`src/rtl/mac_operand_negator_pipe_if.sv`:
```
// mac_operand_negator_pipe_if: operand-in / magnitude-out handshake bundle for the negator pipe
interface mac_operand_negator_pipe_if #(
  parameter int MAC_MIN_WIDTH = 8,
  parameter int NUM_LANES = 4,
  parameter int MODE_WIDTH = 2
);
  logic in_valid;
  logic in_ready;
  logic [MODE_WIDTH-1:0] mode;
  logic sgn;
  logic [NUM_LANES*MAC_MIN_WIDTH-1:0] A_in;
  logic [NUM_LANES*MAC_MIN_WIDTH-1:0] B_in;
  logic out_valid;
  logic out_ready;
  logic [NUM_LANES*MAC_MIN_WIDTH-1:0] A_out;
  logic [NUM_LANES*MAC_MIN_WIDTH-1:0] B_out;
  logic [NUM_LANES-1:0] C_neg;
  logic [NUM_LANES-1:0] A_minneg;
  logic [NUM_LANES-1:0] B_minneg;
  logic mode_err;
  modport master (
    output in_valid, mode, sgn, A_in, B_in, out_ready,
    input in_ready, out_valid, A_out, B_out, C_neg, A_minneg, B_minneg, mode_err
  );
  modport slave (
    input in_valid, mode, sgn, A_in, B_in, out_ready,
    output in_ready, out_valid, A_out, B_out, C_neg, A_minneg, B_minneg, mode_err
  );
endinterface

```
`src/rtl/mac_operand_negator_pipe.sv`:
```
// mac_operand_negator_pipe: two-stage lane-fusing two's-complement magnitude conditioner
module mac_operand_negator_pipe #(
  parameter int MAC_MIN_WIDTH = 8,
  parameter int NUM_LANES = 4,
  parameter int MODE_WIDTH = 2
) (
  input logic clk,
  input logic rst,
  input logic en,
  mac_operand_negator_pipe_if.slave io
);
  localparam int W = MAC_MIN_WIDTH;
  localparam int L = NUM_LANES;
  localparam int LOG2L = $clog2(NUM_LANES);
  localparam logic [MODE_WIDTH-1:0] MAX_MODE = MODE_WIDTH'(LOG2L);
  localparam logic [W-1:0] MIN_LANE = {1'b1, {(W-1){1'b0}}};
  logic ld1, ld2;
  logic s1_v_q, s2_v_q;
  logic [L*W-1:0] a1_q, b1_q;
  logic [MODE_WIDTH-1:0] mode1_q;
  logic sgn1_q;
  logic [L*W-1:0] a2_q, b2_q, a2_d, b2_d;
  logic [L-1:0] c2_q, am2_q, bm2_q, c_d, am_d, bm_d;
  logic err2_q, err_d;
  logic [MODE_WIDTH-1:0] m;
  logic [L-1:0] lsb;
  logic [L*W-1:0] na, nb;
  logic sa, sb, za, zb;
  int gm, t;
  // Ripple negation: the carry restarts at every group LSB lane so it never crosses a group boundary
  function automatic logic [L*W-1:0] neg_f(input logic [L*W-1:0] v, input logic [L-1:0] first);
    logic c;
    logic [W-1:0] x;
    neg_f = '0;
    c = 1'b0;
    for (int i = 0; i < L; i++) begin
      x = v[i*W +: W];
      c = first[i] | c;
      neg_f[i*W +: W] = ~x + W'(c);
      c = c & ~|x;
    end
  endfunction
  assign ld2 = en & (~s2_v_q | io.out_ready);
  assign ld1 = en & (~s1_v_q | ld2);
  assign io.in_ready = ld1 & ~rst;
  // Stage-1 datapath: group decode, carry chain, select and flag generation
  always_comb begin
    err_d = mode1_q > MAX_MODE;
    m = err_d ? '0 : mode1_q;
    gm = (1 << m) - 1;
    lsb = '0;
    a2_d = '0;
    b2_d = '0;
    c_d = '0;
    am_d = '0;
    bm_d = '0;
    t = 0;
    sa = 1'b0;
    sb = 1'b0;
    za = 1'b0;
    zb = 1'b0;
    for (int i = 0; i < L; i++) lsb[i] = (i & gm) == 0;
    na = neg_f(a1_q, lsb);
    nb = neg_f(b1_q, lsb);
    for (int i = 0; i < L; i++) begin
      t = i | gm;
      sa = a1_q[t*W + W-1];
      sb = b1_q[t*W + W-1];
      a2_d[i*W +: W] = (sgn1_q & sa) ? na[i*W +: W] : a1_q[i*W +: W];
      b2_d[i*W +: W] = (sgn1_q & sb) ? nb[i*W +: W] : b1_q[i*W +: W];
      c_d[i] = sgn1_q & (sa ^ sb);
      za = 1'b1;
      zb = 1'b1;
      for (int j = 0; j < L; j++) begin
        if ((j | gm) == t) begin
          za = za & (a1_q[j*W +: W] == ((j == t) ? MIN_LANE : '0));
          zb = zb & (b1_q[j*W +: W] == ((j == t) ? MIN_LANE : '0));
        end
      end
      am_d[i] = sgn1_q & za;
      bm_d[i] = sgn1_q & zb;
    end
  end
  // Stage 1: capture an accepted beat together with its mode/sign configuration
  always_ff @(posedge clk) begin
    if (rst) begin
      s1_v_q <= 1'b0;
      a1_q <= '0;
      b1_q <= '0;
      mode1_q <= '0;
      sgn1_q <= 1'b0;
    end else if (ld1) begin
      s1_v_q <= io.in_valid;
      if (io.in_valid) begin
        a1_q <= io.A_in;
        b1_q <= io.B_in;
        mode1_q <= io.mode;
        sgn1_q <= io.sgn;
      end
    end
  end
  // Stage 2: register conditioned results; held while the consumer stalls
  always_ff @(posedge clk) begin
    if (rst) begin
      s2_v_q <= 1'b0;
      a2_q <= '0;
      b2_q <= '0;
      c2_q <= '0;
      am2_q <= '0;
      bm2_q <= '0;
      err2_q <= 1'b0;
    end else if (ld2) begin
      s2_v_q <= s1_v_q;
      if (s1_v_q) begin
        a2_q <= a2_d;
        b2_q <= b2_d;
        c2_q <= c_d;
        am2_q <= am_d;
        bm2_q <= bm_d;
        err2_q <= err_d;
      end
    end
  end
  assign io.out_valid = s2_v_q;
  assign io.A_out = a2_q;
  assign io.B_out = b2_q;
  assign io.C_neg = c2_q;
  assign io.A_minneg = am2_q;
  assign io.B_minneg = bm2_q;
  assign io.mode_err = err2_q;
endmodule

```
`src/flat_wrapper.sv`:
```
// flat-port wrapper written by rule: the top's interface ports become plain ports
module mac_operand_negator_pipe_flat 
#(
  parameter int MAC_MIN_WIDTH = 8,
  parameter int NUM_LANES = 4,
  parameter int MODE_WIDTH = 2
)
  (clk, rst, en, io_in_valid, io_mode, io_sgn, io_A_in, io_B_in, io_out_ready, io_in_ready, io_out_valid, io_A_out, io_B_out, io_C_neg, io_A_minneg, io_B_minneg, io_mode_err);
  mac_operand_negator_pipe_if #(.MAC_MIN_WIDTH(MAC_MIN_WIDTH), .NUM_LANES(NUM_LANES), .MODE_WIDTH(MODE_WIDTH)) io_i ();
  input logic clk;
  input logic rst;
  input logic en;
  input wire logic [$bits(io_i.in_valid)-1:0] io_in_valid;
  input wire logic [$bits(io_i.mode)-1:0] io_mode;
  input wire logic [$bits(io_i.sgn)-1:0] io_sgn;
  input wire logic [$bits(io_i.A_in)-1:0] io_A_in;
  input wire logic [$bits(io_i.B_in)-1:0] io_B_in;
  input wire logic [$bits(io_i.out_ready)-1:0] io_out_ready;
  output wire logic [$bits(io_i.in_ready)-1:0] io_in_ready;
  output wire logic [$bits(io_i.out_valid)-1:0] io_out_valid;
  output wire logic [$bits(io_i.A_out)-1:0] io_A_out;
  output wire logic [$bits(io_i.B_out)-1:0] io_B_out;
  output wire logic [$bits(io_i.C_neg)-1:0] io_C_neg;
  output wire logic [$bits(io_i.A_minneg)-1:0] io_A_minneg;
  output wire logic [$bits(io_i.B_minneg)-1:0] io_B_minneg;
  output wire logic [$bits(io_i.mode_err)-1:0] io_mode_err;
  assign io_i.in_valid = io_in_valid;
  assign io_i.mode = io_mode;
  assign io_i.sgn = io_sgn;
  assign io_i.A_in = io_A_in;
  assign io_i.B_in = io_B_in;
  assign io_i.out_ready = io_out_ready;
  assign io_in_ready = io_i.in_ready;
  assign io_out_valid = io_i.out_valid;
  assign io_A_out = io_i.A_out;
  assign io_B_out = io_i.B_out;
  assign io_C_neg = io_i.C_neg;
  assign io_A_minneg = io_i.A_minneg;
  assign io_B_minneg = io_i.B_minneg;
  assign io_mode_err = io_i.mode_err;
  mac_operand_negator_pipe #(.MAC_MIN_WIDTH(MAC_MIN_WIDTH), .NUM_LANES(NUM_LANES), .MODE_WIDTH(MODE_WIDTH)) u_core (.clk(clk), .rst(rst), .en(en), .io(io_i));
endmodule
```
`config.mk`:
```
export PLATFORM = asap7
export DESIGN_NAME = mac_operand_negator_pipe_flat
export DESIGN_NICKNAME = d
export VERILOG_FILES = /design/src/rtl/mac_operand_negator_pipe_if.sv /design/src/rtl/mac_operand_negator_pipe.sv /design/src/flat_wrapper.sv
export SDC_FILE = /design/constraint.sdc
export NUM_CORES = 1
export LEC_CHECK = 0
export BUFFER_PORTS_ARGS = -buffer_cell BUFx3_ASAP7_75t_R
export CORE_AREA = 3 3 23.8 24
export CORNER = BC
export DETAILED_ROUTE_END_ITERATION = 16
export DIE_AREA = 0 0 26.8 27
export GPL_ROUTABILITY_DRIVEN = 1
export PLACE_DENSITY_LB_ADDON = 0.2
export SYNTH_ARGS = -nofsm -noshare
export SYNTH_HDL_FRONTEND = slang
export SYNTH_SLANG_ARGS = --single-unit
export TNS_END_PERCENT = 30
```
`constraint.sdc`:
```
# times in ps, capacitances in fF
create_clock -name clk -period 510 [get_ports clk]
set_input_delay 25.5 -clock clk [delete_from_list [all_inputs] [get_ports clk]]
set_output_delay 25.5 -clock clk [all_outputs]
set_load 1 [all_outputs]
```
==> flow_summary.rst, run 1 <==
.. list-table::
   :header-rows: 1

   * - Metric
     - Value
   * - Final std cell area, no fill
     - between 100 and 150 um^2
   * - Share of synthesized area occupied by flip-flops and latches
     - 37.0%
   * - Drt drc
     - 0
   * - Required time of the critical path
     - around 480 ps
   * - Total vias in the final route
     - approximately 8800
   * - Longest individual stage delay on the worst path
     - between 70 and 80 ps
   * - Yosys warns
     - 1
   * - M2 routed wirelength after detailed routing
     - 1.34 mm
   * - Most common cell after layout, fill and taps aside
     - BUFx3_ASAP7_75t_R
   * - Setup violation total in the final timing report
     - 0
   * - Core area
     - 426 um^2
   * - Most frequent cells in the layout
     - 154 x BUFx3_ASAP7_75t_R, 151 x BUFx2_ASAP7_75t_R, 146 x DFFHQNx1_ASAP7_75t_R
   * - Tot GR Track Use
     - 5.35%
   * - Worst-Skew Late Latency
     - ~65 ps
   * - Net count after synthesis
     - between 900 and 1000
   * - Critical path buffers and inverters
     - 5
   * - Maximum number of pins on one net before global-route repair
     - 55
   * - Post-cts resize count
     - 0
   * - Drt total wl
     - ~3.3 mm
   * - Vias in the first global route
     - 8174
   * - Post-DP HPWL
     - about 2.4 mm
   * - Number of vias per cell
     - approximately 6.7
   * - Power per cell area
     - around 8000 nW/um^2
   * - Setup repair after global routing missed its margin
     - false
   * - Leakage power
     - between 90 and 100 nW
   * - CP delay by family, top
     - buffers and inverters
   * - Synth Instances
     - ~900
   * - Endpoint arrival time on the critical path
     - around 280 ps
   * - Routability Congestion
     - about 0.53
   * - Reported max-cap violation count
     - 0
   * - Final Max Slew Viols
     - 0
   * - Final hold violation count
     - 0
   * - Starting density of the core
     - about 27%
   * - Cell row count
     - 76
   * - Setup TNS
     - 0 ps
   * - Peak supply drop
     - 2.24 mV
   * - Dominant cell type by area after synthesis
     - DFFHQNx1_ASAP7_75t_R
   * - Instance area at placement
     - between 100 and 150 um^2
   * - Slowest stage cell, crit path
     - INVx2_ASAP7_75t_R
   * - Clock slew seen by the registers of the worst setup and hold paths
     - between 10 and 15 ps
   * - M3 routed wirelength
     - 1.47 mm
   * - Number of optimization iterations in the first detailed-route pass
     - 4
   * - Netlist area before placement
     - approximately 120 um^2
   * - Port Buffers
     - 150
   * - Xor/xnor share of the synthesized area
     - under 10%
   * - Kind of path behind the tightest hold check
     - input pin to flop
   * - Most frequent cell on the critical path
     - BUFx3_ASAP7_75t_R
   * - Cell types with the largest area share after synthesis
     - DFFHQNx1_ASAP7_75t_R 37%, OA211x2_ASAP7_75t_R 9.1%, NAND2x1_ASAP7_75t_R 7.7%, AO21x1_ASAP7_75t_R 5.2%, INVx1_ASAP7_75t_R 3.7%
   * - Wire length of the first global-routing pass
     - between 4 and 5 mm
   * - Area overhead of the layout relative to synthesis
     - 24.5%
   * - Root cell of the clock tree
     - BUFx4_ASAP7_75t_R
   * - Clk_skew
     - 4.72 ps
   * - Fin nets
     - about 1200
   * - DR iter-0 viols
     - around 190
   * - Final critical path time including I/O delays and setup
     - 304 ps
   * - Relative max-transition margin
     - between 30% and 40%
   * - Power, Total
     - approximately 1.1 mW
   * - Combinational family with the most area after synthesis
     - compound AO/OA/AOI/OAI gates
   * - Number of setup buffers added after CTS
     - 0
   * - CTS Buf Count
     - 17
   * - Deepest clock path buffer count
     - 2
   * - Cells along the critical path
     - BUFx2, BUFx3, INVx2, BUFx3, AND3x1, BUFx3
   * - Area fraction in compound gates after synthesis
     - roughly a quarter
   * - Proportion of layout cells with a drive suffix above 1
     - about 47%
   * - Post-synthesis register bit count
     - approximately 150
   * - TritonCTS clock tree
     - built
   * - Arithmetic-cell share of the synthesized area counting full adders, half adders and majority gates
     - 0%
   * - Remaining number of nets flagged by the antenna check after routing
     - 0
   * - Post-synthesis area per instance
     - 0.128 um^2
   * - TritonCTS sink count
     - roughly 150
   * - Synthesized-area fraction occupied by and/or/nand/nor cells
     - a little under a quarter
   * - Setup slack at placement
     - 230 ps
   * - Total die area
     - 724 um^2
   * - Post-synth cell types
     - between 40 and 50
   * - Ant. Diodes
     - 0
   * - Routed length on M4
     - 292 um
   * - Synth top area share
     - a little under two fifths
   * - Share of flip-flops with an asynchronous set or reset after synthesis
     - 0%
   * - Critical path start-end classification
     - input pin to output pin
   * - Status
     - complete, no violations
   * - Total I/O pin count
     - between 150 and 200
   * - Crit path max fanout
     - 45
   * - Worst setup slack after layout
     - just over 200 ps
   * - Startpoint type of the worst setup path
     - input pin
   * - Die width
     - 26.8 um
   * - Maximum frequency from static timing analysis
     - approximately 3300 MHz
   * - CP endpoint kind
     - output pin
   * - Period utilization
     - 59.6%
   * - Hold WS
     - 2.99 ps
   * - GR Overflow Total
     - 0
   * - Predominant post-synthesis flop cell
     - DFFHQNx1_ASAP7_75t_R
   * - CTS HTree Levels
     - 4
   * - Average routed wire per standard cell
     - about 2.5 um
   * - Slew at the pin closest to its max-slew limit
     - 197 ps
   * - Die height
     - about 27 um
sequential cells by signal (all words and copies together), names as in the netlist:
signal / cells
u_core.sgn1_q: 1
u_core.io.A_out: 32
u_core.io.A_minneg: 4
u_core.io.out_valid: 1
u_core.io.mode_err: 1
u_core.mode1_q: 2
u_core.io.C_neg: 4
u_core.s1_v_q: 1
u_core.io.B_minneg: 4
u_core.io.B_out: 32
u_core.a1_q: 32
u_core.b1_q: 32
path summary, 6_finish.rpt:
check | startpoint | endpoint | slack, ps | depth (start not counted)
max | rst | io_in_ready | 206 | 6
min | io_B_in[27] | u_core.b1_q[27]$_SDFFE_PP0P_ | 3 | 4
max reg2reg | u_core.io.out_valid$_SDFFE_PP0P_ | u_core.io.A_minneg[1]$_SDFFE_PP0P_ | 225 | 6
min reg2reg | u_core.io.B_out[11]$_SDFFE_PP0P_ | u_core.io.B_out[11]$_SDFFE_PP0P_ | 36 | 1
synthesized netlist by cell type (4+ instances only):
master,count
AND2x2_ASAP7_75t_R,46
AND3x1_ASAP7_75t_R,33
AND4x1_ASAP7_75t_R,17
AO21x1_ASAP7_75t_R,69
AO221x1_ASAP7_75t_R,7
AO22x1_ASAP7_75t_R,4
AO31x2_ASAP7_75t_R,5
AO32x1_ASAP7_75t_R,13
AOI21x1_ASAP7_75t_R,15
BUFx2_ASAP7_75t_R,58
BUFx3_ASAP7_75t_R,8
BUFx6f_ASAP7_75t_R,5
DFFHQNx1_ASAP7_75t_R,146
INVx1_ASAP7_75t_R,97
NAND2x1_ASAP7_75t_R,101
NAND3x1_ASAP7_75t_R,4
NOR2x1_ASAP7_75t_R,28
OA211x2_ASAP7_75t_R,90
OA21x2_ASAP7_75t_R,24
OAI21x1_ASAP7_75t_R,21
OAI22x1_ASAP7_75t_R,4
OR2x2_ASAP7_75t_R,6
OR3x1_ASAP7_75t_R,35
XNOR2x1_ASAP7_75t_R,7
XNOR2x2_ASAP7_75t_R,12
XOR2x1_ASAP7_75t_R,5
XOR2x2_ASAP7_75t_R,18
power by group:
part	internal [mW]	switching, mW
clock network	0.264	0.172
logic	0.121	0.0996
registers	0.458	0.0317
worst min-delay path, stage by stage:
cell and delay (ps):
BUFx2_ASAP7_75t_R 11, BUFx3_ASAP7_75t_R 11, BUFx2_ASAP7_75t_R 12, OA211x2_ASAP7_75t_R 21
per-stage QoR:
stage                     instances  util, %
after floorplan                 901        -
after global placement         1136     30.0
after detailed placement       1136     30.0
after CTS                      1311     33.7
after global routing           1312     33.7
final                          1312     33.7
cell type report:
cell class	count	area, um^2
Inverter	98	4.32
Clock inverter	2	0.146
Clock buffer	29	4.97
Fill cell	2142	282
Multi-Input combinational cell	584	62.5
Sequential cell	146	42.6
Timing Repair Buffer	301	24.3
Tap cell	152	4.43
metal layers:
layer | up-vias | part of all wire (%) | track usage, %
M1 | 3563 | - | -
M2 | 4758 | 41 | 11.5
M3 | 336 | 45 | 9.91
M4 | 104 | 8.9 | 2.83
M5 | 0 | 5.3 | 1.99
M6 | 0 | 0 | 0
M7 | - | 0 | 0
kinds of logic after synthesis:
group / after synthesis
simple gates: 283
compound gates: 259
buf+inv: 171
flops: 146
xor+xnor: 42
timing repair:
| item | in CTS | in global routing |
|---|---|---|
| setup endpoints to repair | 0 | 0 |
| endpoints found under the hold margin | 70 | 1 |
| hold buffers | 144 | 1 |
Power figures use the tool's default switching activity.
==> run 2, diff against run 1 <==
==> constraint.sdc (replaced) <==
# times in ps, capacitances in fF
create_clock -name clk -period 280 [get_ports clk]
set_input_delay 14 -clock clk [delete_from_list [all_inputs] [get_ports clk]]
set_output_delay 14 -clock clk [all_outputs]
set_load 1 [all_outputs]
==> run 2 against run 1 <==
Register-to-register slack got worse by 190 ps. Cell count rose by 6.7%. Clock power rose by 140%. Non-clock buffer count rose by 87. Critical path depth did not move. Largest power group is now the clock network. Count of clock-buffer cells in the layout fell by 1.
==> flow_summary.rst, run 2 (synthesized netlist as in run 1, its figures left out) <==
.. list-table::
   :header-rows: 1

   * - Metric
     - Value
   * - Most frequent cell on the critical path
     - OA211x2_ASAP7_75t_R
   * - Total vias in the final route
     - 9097 (+3.8%)
   * - Number of optimization iterations in the first detailed-route pass
     - 4 (unchanged)
   * - M3 routed wirelength
     - 1.54 mm (+4.8%)
   * - Die height
     - 27 um (unchanged)
   * - Fraction of power spent switching nets
     - 25.2% (-1.3 points)
   * - Reg-to-reg endpoint
     - u_core.io.A_out[26]$_SDFFE_PP0P_
   * - Count of cells along the worst register-to-register path
     - 6 (unchanged)
   * - Longest individual stage delay on the worst path
     - 63 ps (-10 ps)
   * - Port Buffers
     - 150 (unchanged)
   * - Clk_skew
     - 5.10 ps (+0.385 ps)
   * - Peak supply drop
     - 5.51 mV (+150%)
   * - Total I/O pin count
     - 151 (unchanged)
   * - Slowest stage cell, crit path
     - DFFHQNx1_ASAP7_75t_R
   * - Die width
     - 26.8 um (unchanged)
   * - DR iter-0 viols
     - 205 (+6.2%)
   * - Deepest clock path buffer count
     - 2 (unchanged)
   * - Crit path max fanout
     - 11 (-76%)
   * - Internal Dissipation
     - 1.77 mW (+110%)
   * - Drt drc
     - 0 (unchanged)
   * - Maximum number of pins on one net before global-route repair
     - 57 (+3.6%)
   * - Average routed wire per standard cell
     - 2.41 um (-3.5%)
   * - Relative max-transition margin
     - 70.4% (+32 points)
   * - M2 routed wirelength after detailed routing
     - 1.36 mm (+1.1%)
   * - GRT M2 Usage
     - 11.6% (+0.15 points)
   * - Final critical path time including I/O delays and setup
     - approximately 240 ps
   * - Period utilization
     - 87.1%
   * - Part of the total power dissipated in sequential elements
     - 37.4% (-5.3 points)
   * - Startpoint type of the worst setup path
     - flop
   * - Routability Congestion
     - 0.522 (-1.2%)
   * - TritonCTS clock tree
     - built
   * - Core area
     - 426 um^2 (unchanged)
   * - CTS Buf Count
     - 17 (unchanged)
   * - Reported max-cap violation count
     - 0 (unchanged)
   * - Post-DP HPWL
     - 2.49 mm (+2.5%)
   * - Root cell of the clock tree
     - BUFx4_ASAP7_75t_R
   * - Global routing M3 resource utilization
     - 10.6% (+0.71 points)
   * - Routed length on M4
     - 326 um (+12%)
   * - Setup slack of the worst register-to-register path
     - 36 ps (-189 ps)
   * - Remaining number of nets flagged by the antenna check after routing
     - 0 (unchanged)
   * - Starting density of the core
     - 27.0% (unchanged)
   * - Worst-Skew Late Latency
     - 65 ps (about the same)
   * - Setup TNS
     - 0 ps (unchanged)
   * - GR Overflow Total
     - 0 (unchanged)
   * - Setup violation total in the final timing report
     - 0 (unchanged)
   * - M4 Resource Use GR
     - 3.05% (+0.22 points)
   * - Critical path buffers and inverters
     - 1 (-4)
   * - Critical path origin
     - u_core.mode1_q[1]$_SDFFE_PP0P_
   * - Logic pwr share
     - 18.5% (-0.7 points)
   * - Leakage power
     - 102 nW (+8.1%)
   * - Clk network pwr share
     - 44.1% (+6.1 points)
   * - Required time of the critical path
     - 334 ps (-150 ps)
   * - Number of vias per cell
     - 6.50 (-2.7%)
   * - Proportion of layout cells with a drive suffix above 1
     - 50.8% (+3.7 points)
   * - Status
     - complete, no violations
   * - Area overhead of the layout relative to synthesis
     - 32.1%
   * - Slew at the pin closest to its max-slew limit
     - 94.7 ps (-102 ps)
   * - Wire length of the first global-routing pass
     - 5.04 mm (+4.4%)
   * - Kind of path behind the tightest hold check
     - input pin to flop
   * - CP Depth
     - 6 (unchanged)
   * - End of the critical path
     - u_core.io.A_out[26]$_SDFFE_PP0P_
   * - Final hold violation count
     - 0 (unchanged)
   * - Final Max Slew Viols
     - 0 (unchanged)
   * - Ant. Diodes
     - 0 (unchanged)
   * - Switching power
     - 597 uW (+97%)
   * - Cells along the critical path
     - INVx2, NAND2x1, OA211x2, AO21x1, XOR2x2, OA211x2
   * - CTS HTree Levels
     - 4 (unchanged)
   * - TritonCTS sink count
     - 146 (unchanged)
   * - CP endpoint kind
     - flop
   * - Vias in the first global route
     - 8672 (+6.1%)
   * - Total die area
     - 724 um^2 (unchanged)
   * - Tot GR Track Use
     - 5.57% (+0.22 points)
   * - Clock slew seen by the registers of the worst setup and hold paths
     - 16 ps (+2 ps)
   * - Endpoint arrival time on the critical path
     - 298 ps (+20 ps)
   * - Gr busiest metal
     - M2
   * - Hold WS
     - 3.26 ps (+0.273 ps)
   * - Drt total wl
     - 3.38 mm (+3.0%)
   * - Filler Cells Inserted
     - 2167 (+1.2%)
   * - Setup repair after global routing missed its margin
     - false
   * - Fin nets
     - 1307 (+7.1%)
   * - Most frequent cells in the layout
     - 219 x BUFx2_ASAP7_75t_R, 163 x BUFx3_ASAP7_75t_R, 146 x DFFHQNx1_ASAP7_75t_R
   * - Power per cell area
     - 15600 nW/um^2 (+95%)
   * - Cell row count
     - 76 (unchanged)
   * - Reg-to-reg startpoint
     - u_core.mode1_q[1]$_SDFFE_PP0P_
   * - CP delay by family, top
     - compound AO/OA/AOI/OAI gates
   * - Maximum frequency from static timing analysis
     - about 4100 MHz
   * - Critical path start-end classification
     - flop to flop
   * - Most common cell after layout, fill and taps aside
     - BUFx2_ASAP7_75t_R
## run 2: through the flow
step | instance area [um^2] | std cells | util [%] | worst slack, ps | power (mW)
2_1_floorplan | 115 | 901 | - | 67.3 | 1.21
3_3_place_gp | 129 | 1149 | 30.3 | 34.6 | 1.28
3_5_place_dp | 129 | 1149 | 30.3 | 32.1 | 1.28
4_1_cts | 152 | 1397 | 35.7 | 36.7 | 2.39
5_1_grt | 152 | 1400 | 35.7 | 26.5 | 2.43
6_report | 152 | 1400 | 35.7 | 36.2 | 2.37
## run 2: power by group through the flow
stage | clock (mW) | combinational, mW | sequential (mW)
after detailed placement | 0 | 0.367 | 0.911
after global placement | 0 | 0.367 | 0.911
after global routing | 1.08 | 0.462 | 0.889
after floorplan | 0 | 0.312 | 0.894
after CTS | 1.06 | 0.440 | 0.887
final | 1.05 | 0.439 | 0.886
## run 2: how the worst min path moves through the flow
stage	start	depth (start not counted)	slack, ps	to
2_1_floorplan	en	2	15	u_core.s1_v_q$_SDFFE_PP0P_
3_3_place_gp	io_in_valid	3	32	u_core.s1_v_q$_SDFFE_PP0P_
3_5_place_dp	io_in_valid	3	32	u_core.s1_v_q$_SDFFE_PP0P_
4_1_cts	io_A_in[17]	5	0.06	u_core.a1_q[17]$_SDFFE_PP0P_
5_1_grt	io_B_in[0]	5	0.04	u_core.b1_q[0]$_SDFFE_PP0P_
6_report	io_A_in[18]	5	3	u_core.a1_q[18]$_SDFFE_PP0P_
## run 2: worst min-delay path: cells and delay by family
| kind | cells | cell delay [ps] |
|---|---|---|
| compound gates | 1 | 21 |
| buf+inv | 4 | 46 |
## run 2: what timing repair did
action                                  CTS  global route
setup buffers                             0             0
endpoints found under the setup margin    0             0
gates resized for setup                   0             0
hold endpoints to repair                 79             3
hold buffers                            216             3
## run 2: layout make-up
type / count / area [um^2] / share of cell area (%)
flip-flops and latches: 146 / 42.6 / 28.0
multi-input cells: 584 / 62.5 / 41.1
clock inverters: 4 / 0.365 / 0.240
well taps: 152 / 4.43 / 2.92
repair buffers: 388 / 31.1 / 20.5
clock buffers: 28 / 6.72 / 4.42
inverters: 98 / 4.32 / 2.84
## run 2: routing by layer
| metal | vias to the layer above | part of all wire (%) |
|---|---|---|
| M1 | 3736 | - |
| M2 | 4953 | 40 |
| M3 | 304 | 46 |
| M4 | 104 | 9.6 |
| M5 | 0 | 4.5 |
| M6 | 0 | 0 |
| M7 | - | 0 |
